## src/rtl/div_iter.sv

```systemverilog
// rtl/div_iter.sv - iterative radix-2 restoring divider for DIV/DIVU
// Latches operands at start, produces quotient/remainder 32 cycles later with a one-cycle ready strobe.
module div_iter #(
   parameter int DATA_W = 32
) (
   input  logic              clk,
   input  logic              resetn,
   input  logic              start,
   input  logic              signed_div,
   input  logic [DATA_W-1:0] dividend,
   input  logic [DATA_W-1:0] divisor,
   input  logic              cancel,
   output logic              ready,
   output logic [DATA_W-1:0] quotient,
   output logic [DATA_W-1:0] remainder
);

   localparam int CNT_W = $clog2(DATA_W);

   typedef enum logic [1:0] {
      IDLE,
      BUSY,
      DONE
   } state_t;

   state_t             state;
   logic [CNT_W-1:0]   cnt;
   logic [DATA_W-1:0]  rem_r;
   logic [DATA_W-1:0]  shift_r;
   logic [DATA_W-1:0]  dvsr_r;
   logic               q_neg;
   logic               r_neg;

   logic               dvd_neg;
   logic               dvs_neg;
   logic [DATA_W-1:0]  dvd_abs;
   logic [DATA_W-1:0]  dvs_abs;
   logic [DATA_W:0]    rem_sh;
   logic [DATA_W-1:0]  diff;
   logic               q_bit;
   logic [DATA_W-1:0]  rem_next;
   logic [DATA_W-1:0]  shift_next;
   logic               last_iter;

   assign dvd_neg = signed_div & dividend[DATA_W-1];
   assign dvs_neg = signed_div & divisor[DATA_W-1];
   assign dvd_abs = dvd_neg ? -dividend : dividend;
   assign dvs_abs = dvs_neg ? -divisor : divisor;

   // Partial remainder is always below the divisor, so the low DATA_W bits of
   // the difference are exact whenever the trial subtraction succeeds.
   assign rem_sh     = {rem_r, shift_r[DATA_W-1]};
   assign q_bit      = (rem_sh >= {1'b0, dvsr_r});
   assign diff       = rem_sh[DATA_W-1:0] - dvsr_r;
   assign rem_next   = q_bit ? diff : rem_sh[DATA_W-1:0];
   assign shift_next = {shift_r[DATA_W-2:0], q_bit};
   assign last_iter  = (cnt == CNT_W'(DATA_W - 1));

   always_ff @(posedge clk or negedge resetn) begin
      if (!resetn) begin
         state     <= IDLE;
         cnt       <= '0;
         rem_r     <= '0;
         shift_r   <= '0;
         dvsr_r    <= '0;
         q_neg     <= 1'b0;
         r_neg     <= 1'b0;
         ready     <= 1'b0;
         quotient  <= '0;
         remainder <= '0;
      end else if (cancel) begin
         state <= IDLE;
         ready <= 1'b0;
      end else begin
         case (state)
            IDLE: begin
               ready <= 1'b0;
               if (start) begin
                  q_neg   <= dvd_neg ^ dvs_neg;
                  r_neg   <= dvd_neg;
                  dvsr_r  <= dvs_abs;
                  cnt     <= '0;
                  rem_r   <= '0;
                  shift_r <= dvd_abs;
                  if (divisor == '0) begin
                     state     <= DONE;
                     ready     <= 1'b1;
                     quotient  <= '1;
                     remainder <= dividend;
                  end else begin
                     state <= BUSY;
                  end
               end
            end
            BUSY: begin
               rem_r   <= rem_next;
               shift_r <= shift_next;
               cnt     <= cnt + CNT_W'(1);
               if (last_iter) begin
                  state     <= DONE;
                  ready     <= 1'b1;
                  quotient  <= q_neg ? -shift_next : shift_next;
                  remainder <= r_neg ? -rem_next : rem_next;
               end
            end
            DONE: begin
               state <= IDLE;
               ready <= 1'b0;
            end
            default: begin
               state <= IDLE;
               ready <= 1'b0;
            end
         endcase
      end
   end

endmodule

```

## config.mk

```make
export PLATFORM = asap7
export DESIGN_NAME = div_iter
export DESIGN_NICKNAME = d
export VERILOG_FILES = /design/src/rtl/div_iter.sv
export SDC_FILE = /design/constraint.sdc
export NUM_CORES = 1
export LEC_CHECK = 0
export BUFFER_PORTS_ARGS = -buffer_cell BUFx2_ASAP7_75t_R
export CORE_MARGIN = 1.5
export CORE_UTILIZATION = 50
export CORNER = BC
export DETAILED_ROUTE_END_ITERATION = 10
export PLACE_DENSITY_LB_ADDON = 0.3
export SLEW_MARGIN = 20
export SYNTH_ARGS = -nofsm -noshare
export SYNTH_HDL_FRONTEND = slang
export SYNTH_SLANG_ARGS = --single-unit
```

## constraint.sdc

```tcl
# times in ps, capacitances in fF
create_clock -name clk -period 990 [get_ports clk]
set_clock_uncertainty 5 [all_clocks]
set_input_delay 49.5 -clock clk [delete_from_list [all_inputs] [get_ports clk]]
set_output_delay 49.5 -clock clk [all_outputs]
set_load 1 [all_outputs]
```

# Word-level counts from Yosys, hierarchy flattened
# Index checks and enable logic that the tools add are counted.
# op_classes
mux,29
addsub,6
n_lt_le_gt_ge,1
eq_ne,7
n_reduce_logical,7
bitwise_logic,4
n_shift,0
mul,0
div,0
# op_table
op,count
2-to-1 mux 32 bit,13
case mux 32 bit (2 select lines),4
negation 32 bit,4
>= comparator 33 x 32 -> 1 bit,1
logical NOT 32 bit,1
subtractor 32 bit,1
case mux 5 bit (2 select lines),1
2-to-1 mux 2 bit,4
!= test 2 bit (second input constant),3
!= test 3 bit (second input constant),2
AND reduction 3 bit,2
adder 5 x 1 -> 5 bit (second input constant),1
equality test 5 bit (second input constant),1
2-to-1 mux 5 bit,1
AND reduction 5 bit,1
2-to-1 mux 1 bit,4
case mux 2 bit (2 select lines),1
AND 1 bit,2
equality test 2 x 1 -> 1 bit (second input constant),1
logical NOT 2 bit,1
case mux 1 bit (2 select lines),1
AND reduction 2 bit,1
nonzero test 2 bit,1
inverter 1 bit,1
XOR 1 bit,1
# totals
n_memories,0
romBits,0
ram_bits,0
in_bits,69
out_inout_bits,65
latch_bits,0
wordCells,64
regBits,170

# Longest topological paths before layout
# Gate-level depths: netlist of run 1.
# logic_depth
word_depth,6
ltp_mapped,17
ltp_nobuf,16

# Least setup slack after synthesis of run 1
# No wires, ideal clock.
# synth_path
path_type,input to register
startpoint,in divisor[4]
endpoint,reg quotient[0]
setup_slack_ps,554.8
n_path_buf,2
path_stages,13
arrival_time_ps,415.5
path_cell_list,OR5x1 > OR5x1 > OR5x1 > OR3x1 > OR3x1 > OR4x1 > OR3x1 > OA21x2 > OR3x2 > INVx3 > BUFx2 > BUFx3 > OA21x2
# synth_between
elab_chain_len,3
# synth_rtl
item,line,source
"start, declared",11,"input logic [DATA_W-1:0] divisor,"
logical NOT 32 bit,85,if (divisor == '0) begin
!= test 2 bit (no line),-,
AND reduction 5 bit (no line),-,
"end signal, assigned",102,quotient <= q_neg ? -shift_next : shift_next;
"end, declared",14,"output logic [DATA_W-1:0] quotient,"
# No other way between the ends.
# A chain may end at the register's enable or synchronous reset.

# Final worst setup path of run 1
# layout_path
startpoint,reg dvsr_r[25]
endpoint,reg remainder[30]
# layout_between
elab_chain_len,6
elab_cells_between_ends,7
cone_classes,add/sub: 2; order compare: 1; mux: 4
# layout_rtl
item,line,source
"start, declared",30,logic [DATA_W-1:0] dvsr_r;
"start signal, assigned",81,dvsr_r <= dvs_abs;
subtractor 32 bit or >= comparator 33 x 32 -> 1 bit (tied branches),"54, 53",
2-to-1 mux 32 bit *,55,assign rem_next = q_bit ? diff : rem_sh[DATA_W-1:0];
negation 32 bit,103,remainder <= r_neg ? -rem_next : rem_next;
2-to-1 mux 32 bit *,103,
2-to-1 mux 32 bit *,99,if (last_iter) begin
case mux 32 bit (2 select lines) *,75,case (state)
"end signal, assigned",89,remainder <= dividend;
"end signal, assigned",103,
"end, declared",15,output logic [DATA_W-1:0] remainder
# Every way passes the cells marked *; elsewhere a longest branch is shown, timed or not. The select of a mux whose other input is x is not followed.

==> results of run 1 <==
[cell usage in the layout, fill, tap and decap left out, types with 4 or more instances in the layout]
cell / instances
AO221x1_ASAP7_75t_R: 14
AOI211x1_ASAP7_75t_R: 5
NOR3x1_ASAP7_75t_R: 9
OR4x1_ASAP7_75t_R: 22
OR5x1_ASAP7_75t_R: 11
AND4x1_ASAP7_75t_R: 37
BUFx2_ASAP7_75t_R: 133
BUFx3_ASAP7_75t_R: 7
XNOR2x2_ASAP7_75t_R: 125
OR3x1_ASAP7_75t_R: 58
OA211x2_ASAP7_75t_R: 66
AND5x1_ASAP7_75t_R: 9
NAND3x1_ASAP7_75t_R: 7
BUFx10_ASAP7_75t_R: 16
XOR2x2_ASAP7_75t_R: 42
AO31x2_ASAP7_75t_R: 15
AND2x2_ASAP7_75t_R: 98
INVx5_ASAP7_75t_R: 4
OR2x2_ASAP7_75t_R: 49
DFFASRHQNx1_ASAP7_75t_R: 170
TIEHIx1_ASAP7_75t_R: 170
AOI22x1_ASAP7_75t_R: 14
INVx1_ASAP7_75t_R: 142
OA31x2_ASAP7_75t_R: 8
AO32x1_ASAP7_75t_R: 18
OA21x2_ASAP7_75t_R: 140
MAJx2_ASAP7_75t_R: 5
NAND2x1_ASAP7_75t_R: 91
AO22x1_ASAP7_75t_R: 25
AO211x2_ASAP7_75t_R: 6
NOR2x1_ASAP7_75t_R: 28
AND3x1_ASAP7_75t_R: 63
OAI21x1_ASAP7_75t_R: 33
AOI21x1_ASAP7_75t_R: 54
INVx3_ASAP7_75t_R: 4
AO21x1_ASAP7_75t_R: 133
OAI22x1_ASAP7_75t_R: 24
[final timing paths]
check                        startpoint       endpoint  slack [ps]  cells after the start
hold reg to reg            quotient[15]   quotient[15]          34                      1
max in group asynchronous        resetn      rem_r[22]         849                      3
setup reg to reg             dvsr_r[25]  remainder[30]         450                     13
hold / removal                   resetn    quotient[6]           4                      2
min in group clk           dividend[20]  remainder[20]           6                      3
setup / recovery             dvsr_r[25]  remainder[30]         450                     13
[state kept, by name (all words and copies together), names as in the netlist]
name	flops
quotient	32
cnt	5
shift_r	32
ready	1
q_neg	1
state	2
rem_r	32
dvsr_r	32
remainder	32
r_neg	1
[layout make-up]
type | instances | area (µm²)
Clock buffer | 20 | 3.951
Clock inverter | 9 | 0.8019
Fill cell | 2249 | 190.6
Inverter | 143 | 6.284
Multi-Input combinational cell | 1225 | 139.3
Sequential cell | 170 | 64.44
Tap cell | 152 | 4.432
Tie cell | 170 | 7.436
Timing Repair Buffer | 141 | 10.45
[power groups by stage]
stage	Sequential [mW]	Combinational (mW)	Clock [mW]
after detailed placement	0.480	0.952	0
final	0.476	0.956	0.221
after CTS	0.474	0.954	0.223
after global routing	0.482	0.992	0.231
after global placement	0.478	0.945	0
after floorplan	0.441	0.842	0
[metrics by stage]
step           cells  total power [mW]  worst slack, ps
5_1_grt         2030             1.705            438.1
4_1_cts         2030             1.651            454.1
6_report        2030             1.653            450.0
2_1_floorplan   1806             1.283            554.8
3_5_place_dp    2000             1.432            422.8
3_3_place_gp    2000             1.423            429.7
[cells by family (layout without fill, tap and decap cells)]
logic type / Yosys count / in the layout
flops: 170 / 170
buf+inv: 241 / 313
other cells: 1 / 170
simple gates: 487 / 487
xor+xnor: 169 / 169
compound gates: 563 / 563
fa+ha+maj: 6 / 6
[what timing repair did]
item	in CTS	in global routing
hold buffers	1	0
hold endpoints to repair	11	0
gates resized for setup	0	0
[layer usage]
| layer | up-vias | part of all wire (%) | routed length, µm | GRT usage [%] |
|---|---|---|---|---|
| M1 | 6098 | - | - | - |
| M2 | 9301 | 37 | 1915 | 25.76 |
| M3 | 1073 | 51 | 2604 | 22.63 |
| M4 | 99 | 9.7 | 499 | 1.542 |
| M5 | 0 | 2.2 | 115 | 2.017 |
| M6 | 0 | 0 | 0 | 0 |
| M7 | - | 0 | 0 | 0 |
==> summary.md, run 1 <==
| Metric | Value |
|---|---|
| Diodes inserted | `0` |
| Clock Tree Root | `BUFx4_ASAP7_75t_R` |
| Netlist area before placement | `around 220 µm²` |
| Cell family with the largest share of critical-path delay | `simple AND/OR/NAND/NOR gates` |
| Synth-to-layout area growth | `8.964%` |
| Postcts setup bufs | `0` |
| Distinct cell type count of the synthesized netlist | `46` |
| Synth area leader | `DFFASRHQNx1_ASAP7_75t_R` |
| Sequence of cells on the critical path | `XNOR2x2 -> AND4x1 -> AND2x2 -> AND3x1 -> AO32x1 -> OR3x1 -> AO31x2 -> AND4x1 -> AND4x1 -> AND5x1 -> AND3x1 -> OR3x1 -> AO31x2` |
| Sink Count | `170` |
| Pin count of the biggest net entering global routing | `114` |
| Fraction of the yosys area taken by sequential cells | `29.61%` |
| Cell mode on critical path | `AND4x1_ASAP7_75t_R` |
| Routed WL | `5135 µm` |
| Simple-gate portion of the synthesized area | `approximately a fifth` |
| Die Y-Extent | `23.86 µm` |
| Kind of start point of the critical path | `flop` |
| I/O pin cnt | `134` |
| Fmax | `1852 MHz` |
| Req. time, crit path | `1037 ps` |
| Final setup fails | `0` |
| Overall overflow remaining after global route | `0` |
| Core Footprint | `427.7 µm²` |
| Largest stage delay on the critical path | `79 ps` |
| Class of the tightest hold or removal check | `input port to asynchronous set/reset pin` |
| Highest net fanout along the worst path | `23` |
| Routed length per placed instance | `2.530 µm` |
| Initial core utilization | `approximately 51%` |
| Via count of the first global-routing pass | `14585` |
| Horizontal die dimension | `~24 µm` |
| Antenna Violating Nets Remaining | `0` |
| Warnings, synthesis | `1` |
| DRC | `0` |
| Data arrival time of the worst path | `587 ps` |
| Clk network pwr share | `about 13%` |
| Compound-gate portion of the synthesized area | `30.16%` |
| Internal Power | `slightly below 1 mW` |
| Number of CTS-inserted buffers | `17` |
| Switching part of the total | `40.40%` |
| Post-synthesis async set-or-reset flop share | `100.0%` |
| Iteration count of the initial detailed-routing pass | `4` |
| Avg Cell Area, Syn | `0.1329 µm²` |
| Wire length of the first global-routing pass | `7838 µm` |
| Top post-synthesis cells by area | `DFFASRHQNx1_ASAP7_75t_R 30%, XNOR2x2_ASAP7_75t_R 9.2%, OA21x2_ASAP7_75t_R 6.6%` |
| Count of final max-slew check failures | `0` |
| IR drop worst, VDD | `between 2 and 2.5 mV` |
| Max-cap violations | `0` |
| Die Outline Area | `around 570 µm²` |
| Share of total power in combinational logic | `between 50% and 60%` |
| Initial drt markers | `412` |
| Total routing resource utilization after global routing | `between 10% and 20%` |
| Fraction of the cycle the final worst path needs | `between 50% and 60%` |
| Most frequently used cell type in the post-synthesis netlist | `DFFASRHQNx1_ASAP7_75t_R` |
| IO buf count | `133` |
| Xor/xnor share of the synthesized area | `12.47%` |
| Clock tree from TritonCTS | `built` |
| Share of cells above drive strength 1 | `39.14%` |
| Clock latency on the worst-skew pair | `66 ps` |
| Leakage power of the design | `142.8 nW` |
| Most used flip-flop cell after synthesis | `DFFASRHQNx1_ASAP7_75t_R` |
| Clock transition time at the flip-flop clock pins of the worst setup and hold paths | `around 13 ps` |
| Number of H-tree levels | `4` |
| Slew margin rel. | `32.73%` |
| Area of all placed cells without fillers | `237.1 µm²` |
| Slowest stage cell on the critical path | `OR3x1_ASAP7_75t_R` |
| Layout Nets | `1938` |
| Number of buffers on the longest clock path | `2` |
| Placement Cell Area | `232.3 µm²` |
| Yosys top cell area share | `29.61%` |
| Setup Crit Path Kind | `flop to flop` |
| Fin Setup TNS | `0 ps` |
| Post-route core utilization | `about 55%` |
| Number of hold-slack violations in the final timing report | `0` |
| RSZ-0062 raised after global routing | `no` |
| Fraction of power consumed by sequential logic | `between 20% and 30%` |
| Worst Hold Slack | `between 3 and 4 ps` |
| HPWL Detailed | `3943 µm` |
| Switching power summed over all nets | `0.6679 mW` |
| Mean number of vias per cell | `8.163` |
| Status | `finished, final reports clean` |
| Period minus WS final | `540.1 ps` |
| Register bit count reported by yosys | `170` |
| Most frequent cells after synthesis | `170 x DFFASRHQNx1_ASAP7_75t_R, 142 x INVx1_ASAP7_75t_R, 140 x OA21x2_ASAP7_75t_R, 133 x AO21x1_ASAP7_75t_R, 125 x XNOR2x2_ASAP7_75t_R` |
| Setup crit end kind | `flop` |
| Post-synthesis adder-cell area fraction | `0.3953%` |
| Row Count | `76` |
| Worst Max-Slew Pin Slew | `between 200 and 250 ps` |
| Final weighted congestion in routability-driven placement | `0.6021` |
| Number of vias in the routed layout | `16571` |
| Gate count after technology mapping | `1637` |
| Power per Cell Area | `about 7000 nW/µm²` |
| Largest family of logic cells by synthesized area | `compound AO/OA/AOI/OAI gates` |
| Critical path buffers and inverters | `0` |
(Power assumes the default switching activity.)
==> run 2: changes to the inputs <==
- clock period: 990 -> 460 ps (I/O delays scaled with it)
==> summary.md, run 2 (synthesis results as in run 1) <==
| Metric | Value |
|---|---|
| DRT M2 WL | `roughly 1900 µm` |
| Worst Hold Slack | `3.745 ps` |
| Clock latency on the worst-skew pair | `67 ps` |
| Commonest non-fill, non-tap cells in the layout | `270 x BUFx2_ASAP7_75t_R, 170 x DFFASRHQNx1_ASAP7_75t_R, 170 x TIEHIx1_ASAP7_75t_R` |
| Wire length of the first global-routing pass | `8247 µm` |
| Slew margin rel. | `42.86%` |
| Number of buffers on the longest clock path | `2` |
| DRC | `0` |
| Mean number of vias per cell | `~7.8` |
| Leakage power of the design | `approximately 160 nW` |
| Overall overflow remaining after global route | `0` |
| Worst reg2reg startpoint | `dvsr_r[9]` |
| Final weighted congestion in routability-driven placement | `about 0.63` |
| Total routing resource utilization after global routing | `11.30%` |
| Via count of the first global-routing pass | `about 16000` |
| Iteration count of the initial detailed-routing pass | `4` |
| Highest net fanout along the worst path | `12` |
| Routed WL | `5386 µm` |
| Area taken by multi-input logic gates | `about 140 µm²` |
| Row Count | `76` |
| Die Outline Area | `569.4 µm²` |
| Final setup fails | `0` |
| Area used by sequential logic in the layout | `between 60 and 70 µm²` |
| HPWL Detailed | `approximately 4100 µm` |
| Max-cap violations | `0` |
| Number of vias in the routed layout | `17342` |
| Cell Count, Final, Fillers Out | `2224` |
| Core Footprint | `427.7 µm²` |
| I/O pin cnt | `roughly 130` |
| Number of hold-slack violations in the final timing report | `0` |
| Status | `finished, final reports clean` |
| Initial drt markers | `408` |
| Reg2reg setup slack | `around 8.2 ps` |
| Kind of start point of the critical path | `flop` |
| Clock tree from TritonCTS | `built` |
| Fill cells | `2269` |
| M4 wire length | `555 µm` |
| Fraction of the cycle the final worst path needs | `between 90 and 100%` |
| Power per Cell Area | `14600 nW/µm²` |
| Number of H-tree levels | `4` |
| Worst reg2reg endpoint | `remainder[27]` |
| Start point of the worst min-delay path | `dividend[21]` |
| Placement Cell Area | `between 200 and 250 µm²` |
| Fin Setup TNS | `0 ps` |
| Hold path endpoint | `remainder[21]` |
| Initial core utilization | `50.88%` |
| Setup crit end kind | `flop` |
| Setup slack at placement | `13.05 ps` |
| Period minus WS final | `451.8 ps` |
| Diodes inserted | `0` |
| RSZ-0062 raised after global routing | `no` |
| Count of final max-slew check failures | `0` |
| Most common cell after layout, fill and taps aside | `BUFx2_ASAP7_75t_R` |
| Req. time, crit path | `505 ps` |
| Number of CTS-inserted buffers | `17` |
| Total power after layout | `between 3 and 4 mW` |
| Data arrival time of the worst path | `just under 500 ps` |
| Inst Count DP | `2051` |
| Area of all placed cells without fillers | `253.7 µm²` |
| IO buf count | `133` |
| Layout Nets | `2129` |
| Die Y-Extent | `23.86 µm` |
| Pin count of the biggest net entering global routing | `99` |
| Clock Tree Root | `BUFx4_ASAP7_75t_R` |
| Antenna Violating Nets Remaining | `0` |
| Count of instances resized after the clock tree is built | `0` |
| Setup Crit Path Kind | `flop to flop` |
| Number of cells on the worst reg-to-reg path | `14` |
| Horizontal die dimension | `23.86 µm` |
| Minimum setup slack in the final design | `8.215 ps` |
| Routed length per placed instance | `approximately 2.4 µm` |
| IR drop worst, VDD | `around 4.8 mV` |
| Clock transition time at the flip-flop clock pins of the worst setup and hold paths | `about 15 ps` |
| Fmax | `2213 MHz` |
| Sink Count | `170` |
| Share of cells above drive strength 1 | `between 40% and 50%` |
| Synth-to-layout area growth | `16.58%` |
| Post-route core utilization | `59.32%` |
| Worst Max-Slew Pin Slew | `182.9 ps` |
| Routed wire length on M3 | `2747 µm` |
| Class of the tightest hold or removal check | `input port to flop` |
| Hold path depth | `5` |
run 2: worst max path at each step:
stage	startpoint	slack, ps	cells after the start	endpoint
3_5_place_dp	dividend[0]	13	14	shift_r[31]
6_report	dvsr_r[9]	8	14	remainder[27]
3_3_place_gp	dividend[0]	16	14	shift_r[31]
2_1_floorplan	rem_r[8]	26	14	quotient[29]
5_1_grt	dvsr_r[9]	1	14	remainder[28]
4_1_cts	dvsr_r[26]	12	14	remainder[25]
run 2: report_power, final:
group	internal [mW]	switching, mW	total [mW]
clock network	0.300	0.232	0.532
logic	1.15	1.05	2.19
registers	0.784	0.196	0.980
total	2.23	1.47	3.70
run 2: layer usage:
layer	vias up	GRT usage [%]	part of all wire [%]
M2	9645	25.70	36
M6	0	0	0
M4	123	2.353	10
M3	1091	24.15	51
M5	0	2.652	3.0
M7	-	0.009921	0
M1	6483	-	-
run 2: critical path, cell delays in order, from the launching register on:
cell and delay (ps):
DFFASRHQNx1_ASAP7_75t_R 56, XNOR2x2_ASAP7_75t_R 34, AND4x1_ASAP7_75t_R 29, AND2x2_ASAP7_75t_R 25, AND5x1_ASAP7_75t_R 34, NOR2x1_ASAP7_75t_R 19
AND3x2_ASAP7_75t_R 30, BUFx3_ASAP7_75t_R 26, OR4x1_ASAP7_75t_R 38, AOI22x1_ASAP7_75t_R 17, OA211x2_ASAP7_75t_R 27, AND5x1_ASAP7_75t_R 32
OA21x2_ASAP7_75t_R 19, OA31x2_ASAP7_75t_R 21, AO21x1_ASAP7_75t_R 14
run 2: layout make-up:
class / count / area share [%]
multi-input combinational: 1225 / 54.92
sequential: 170 / 25.40
timing repair buffer: 332 / 10.02
tie: 170 / 2.931
inverter: 143 / 2.477
clock buffer: 24 / 1.862
tap: 152 / 1.747
clock inverter: 8 / 0.6494
run 2: what timing repair did:
item | 4_1_cts | 5_1_grt
endpoints found under the hold margin | 166 | 0
setup endpoints to repair | 0 | 1
hold buffers | 137 | 0
setup buffers | 0 | 4
==> run 3: changes to the inputs <==
- CELL_PAD_IN_SITES_DETAIL_PLACEMENT: not set -> 1
- CELL_PAD_IN_SITES_GLOBAL_PLACEMENT: not set -> 1
- CORE_UTILIZATION: 50 -> 45
- GPL_TIMING_DRIVEN: not set -> 0
==> summary.md, run 3 (synthesis results as in run 1) <==
| Metric | Value |
|---|---|
| Status | `finished, final reports clean` |
| Share of cells above drive strength 1 | `46.56%` |
| Fill cells | `3464` |
| Sink Count | `170` |
| Slew margin rel. | `37.19%` |
| Worst reg2reg endpoint | `remainder[30]` |
| Initial drt markers | `383` |
| Count of final max-slew check failures | `0` |
| Number of vias in the routed layout | `17923` |
| Fraction of the cycle the final worst path needs | `about 100%` |
| Pin count of the biggest net entering global routing | `between 60 and 70` |
| Placement Cell Area | `240.1 µm²` |
| Horizontal die dimension | `roughly 25 µm` |
| Period minus WS final | `456.7 ps` |
| Antenna Violating Nets Remaining | `0` |
| Total power after layout | `3.889 mW` |
| Die Y-Extent | `24.99 µm` |
| Clock latency on the worst-skew pair | `64 ps` |
| HPWL Detailed | `about 5000 µm` |
| Class of the tightest hold or removal check | `input port to flop` |
| Layout Nets | `2181` |
| Hold path depth | `5` |
| Clock transition time at the flip-flop clock pins of the worst setup and hold paths | `12 ps` |
| Total routing resource utilization after global routing | `12.28%` |
| Worst reg2reg startpoint | `rem_r[24]` |
| Final setup fails | `0` |
| Power per Cell Area | `between 10000 and 15000 nW/µm²` |
| Wire length of the first global-routing pass | `9496 µm` |
| Req. time, crit path | `502 ps` |
| Data arrival time of the worst path | `499 ps` |
| Mean number of vias per cell | `7.847` |
| Routed WL | `6378 µm` |
| Final weighted congestion in routability-driven placement | `0.6262` |
| Number of hold-slack violations in the final timing report | `0` |
| Setup slack at placement | `-25.17 ps` |
| Max-cap violations | `0` |
| I/O pin cnt | `134` |
| Cell Count, Final, Fillers Out | `roughly 2300` |
| Setup Crit Path Kind | `flop to flop` |
| Hold path endpoint | `remainder[1]` |
| Commonest non-fill, non-tap cells in the layout | `323 x BUFx2_ASAP7_75t_R, 170 x DFFASRHQNx1_ASAP7_75t_R, 170 x TIEHIx1_ASAP7_75t_R` |
| Iteration count of the initial detailed-routing pass | `4` |
| Fmax | `2190 MHz` |
| Via count of the first global-routing pass | `roughly 17000` |
| Number of H-tree levels | `4` |
| Number of buffers on the longest clock path | `2` |
| Number of CTS-inserted buffers | `17` |
| Area of all placed cells without fillers | `259.7 µm²` |
| Die Outline Area | `~620 µm²` |
| Clk network pwr share | `16.4%` |
| IR drop worst, VDD | `8.406 mV` |
| Start point of the worst min-delay path | `dividend[1]` |
| Highest net fanout along the worst path | `10` |
| Diodes inserted | `0` |
| Overall overflow remaining after global route | `0` |
| Row Count | `slightly above 80` |
| Switching part of the total | `39.81%` |
| Inst Count DP | `between 2000 and 2500` |
| Most common cell after layout, fill and taps aside | `BUFx2_ASAP7_75t_R` |
| Share of total power in combinational logic | `58.8%` |
| Switching power summed over all nets | `1.548 mW` |
| Fraction of power consumed by sequential logic | `24.8%` |
| DRC | `0` |
| Setup crit end kind | `flop` |
| Fin Setup TNS | `0 ps` |
| Initial core utilization | `45.28%` |
| Number of cells on the worst reg-to-reg path | `15` |
| Clock Tree Root | `BUFx8_ASAP7_75t_R` |
| Kind of start point of the critical path | `flop` |
| Synth-to-layout area growth | `19.32%` |
| Leakage power of the design | `between 150 and 200 nW` |
| Clock tree from TritonCTS | `built` |
| IO buf count | `133` |
| Core Footprint | `480.7 µm²` |
| Reg2reg setup slack | `3 ps` |
| Worst Max-Slew Pin Slew | `201.0 ps` |
| Minimum setup slack in the final design | `3.287 ps` |
| RSZ-0062 raised after global routing | `no` |
| Routed length per placed instance | `2.792 µm` |
| Internal Power | `2.341 mW` |
==> run 3: cell type report <==
class | count | area, µm² | share of cell area (%)
sequential | 170 | 64.44 | 24.82
tie | 170 | 7.436 | 2.864
clock buffer | 19 | 5.715 | 2.201
multi-input combinational | 1226 | 139.9 | 53.89
inverter | 143 | 6.328 | 2.437
timing repair buffer | 286 | 22.03 | 8.484
buffer | 97 | 7.611 | 2.931
tap | 162 | 4.724 | 1.819
clock inverter | 11 | 1.458 | 0.5615
==> run 3: what timing repair did <==
item                                    CTS  global route
resized for setup                         8            11
endpoints found under the setup margin   21            15
gates cloned                              1             1
endpoints found under the hold margin   155             1
pin swaps                                 4             7
setup buffers                            19            21
hold buffers                            109             1
==> run 3: critical path, stage by stage (launching register included) <==
cell,delay [ps]
DFFASRHQNx1_ASAP7_75t_R,55
INVx1_ASAP7_75t_R,24
AO22x1_ASAP7_75t_R,27
AO32x1_ASAP7_75t_R,32
AO221x1_ASAP7_75t_R,33
NOR2x2_ASAP7_75t_R,21
AND3x2_ASAP7_75t_R,32
BUFx6f_ASAP7_75t_R,18
OA21x2_ASAP7_75t_R,22
AND4x2_ASAP7_75t_R,32
AND4x1_ASAP7_75t_R,24
BUFx3_ASAP7_75t_R,19
AND5x1_ASAP7_75t_R,35
AND3x1_ASAP7_75t_R,23
OR3x1_ASAP7_75t_R,15
AO31x2_ASAP7_75t_R,16
==> run 3: stage by stage <==
| stage | hold slack [ps] | utilization (%) |
|---|---|---|
| 2_1_floorplan | 1.097 | - |
| 3_3_place_gp | 33.32 | 49.81 |
| 3_5_place_dp | 23.39 | 49.96 |
| 4_1_cts | 0.01059 | 53.53 |
| 5_1_grt | 0.3952 | 54.02 |
| 6_report | 2.396 | 54.02 |
==> run 3: how the worst max path moves through the flow <==
| stage | end | start | slack [ps] | depth (start not counted) |
|---|---|---|---|---|
| 2_1_floorplan | quotient[29] | rem_r[8] | 26 | 14 |
| 3_3_place_gp | remainder[27] | rem_r[8] | -25 | 16 |
| 3_5_place_dp | remainder[27] | rem_r[8] | -25 | 16 |
| 4_1_cts | remainder[30] | rem_r[10] | 0.9 | 16 |
| 5_1_grt | remainder[30] | rem_r[24] | 0.06 | 15 |
| 6_report | remainder[30] | rem_r[24] | 3 | 15 |
==> run 3: power groups by stage <==
stage / combinational [mW] / clock [mW] / sequential [mW]
after CTS: 2.24 / 0.643 / 0.965
after floorplan: 1.81 / 0 / 0.949
after detailed placement: 2.18 / 0 / 0.980
final: 2.29 / 0.639 / 0.963
after global placement: 2.15 / 0 / 0.982
after global routing: 2.37 / 0.663 / 0.976
==> run 3: metal layers <==
layer | vias to the layer above | global-route usage [%] | routed length [µm]
M1 | 6585 | - | -
M2 | 10179 | 26.18 | 2231
M3 | 1004 | 27.19 | 3366
M4 | 153 | 3.241 | 580
M5 | 2 | 2.915 | 197
M6 | 0 | 0 | 2
M7 | - | 0 | 0
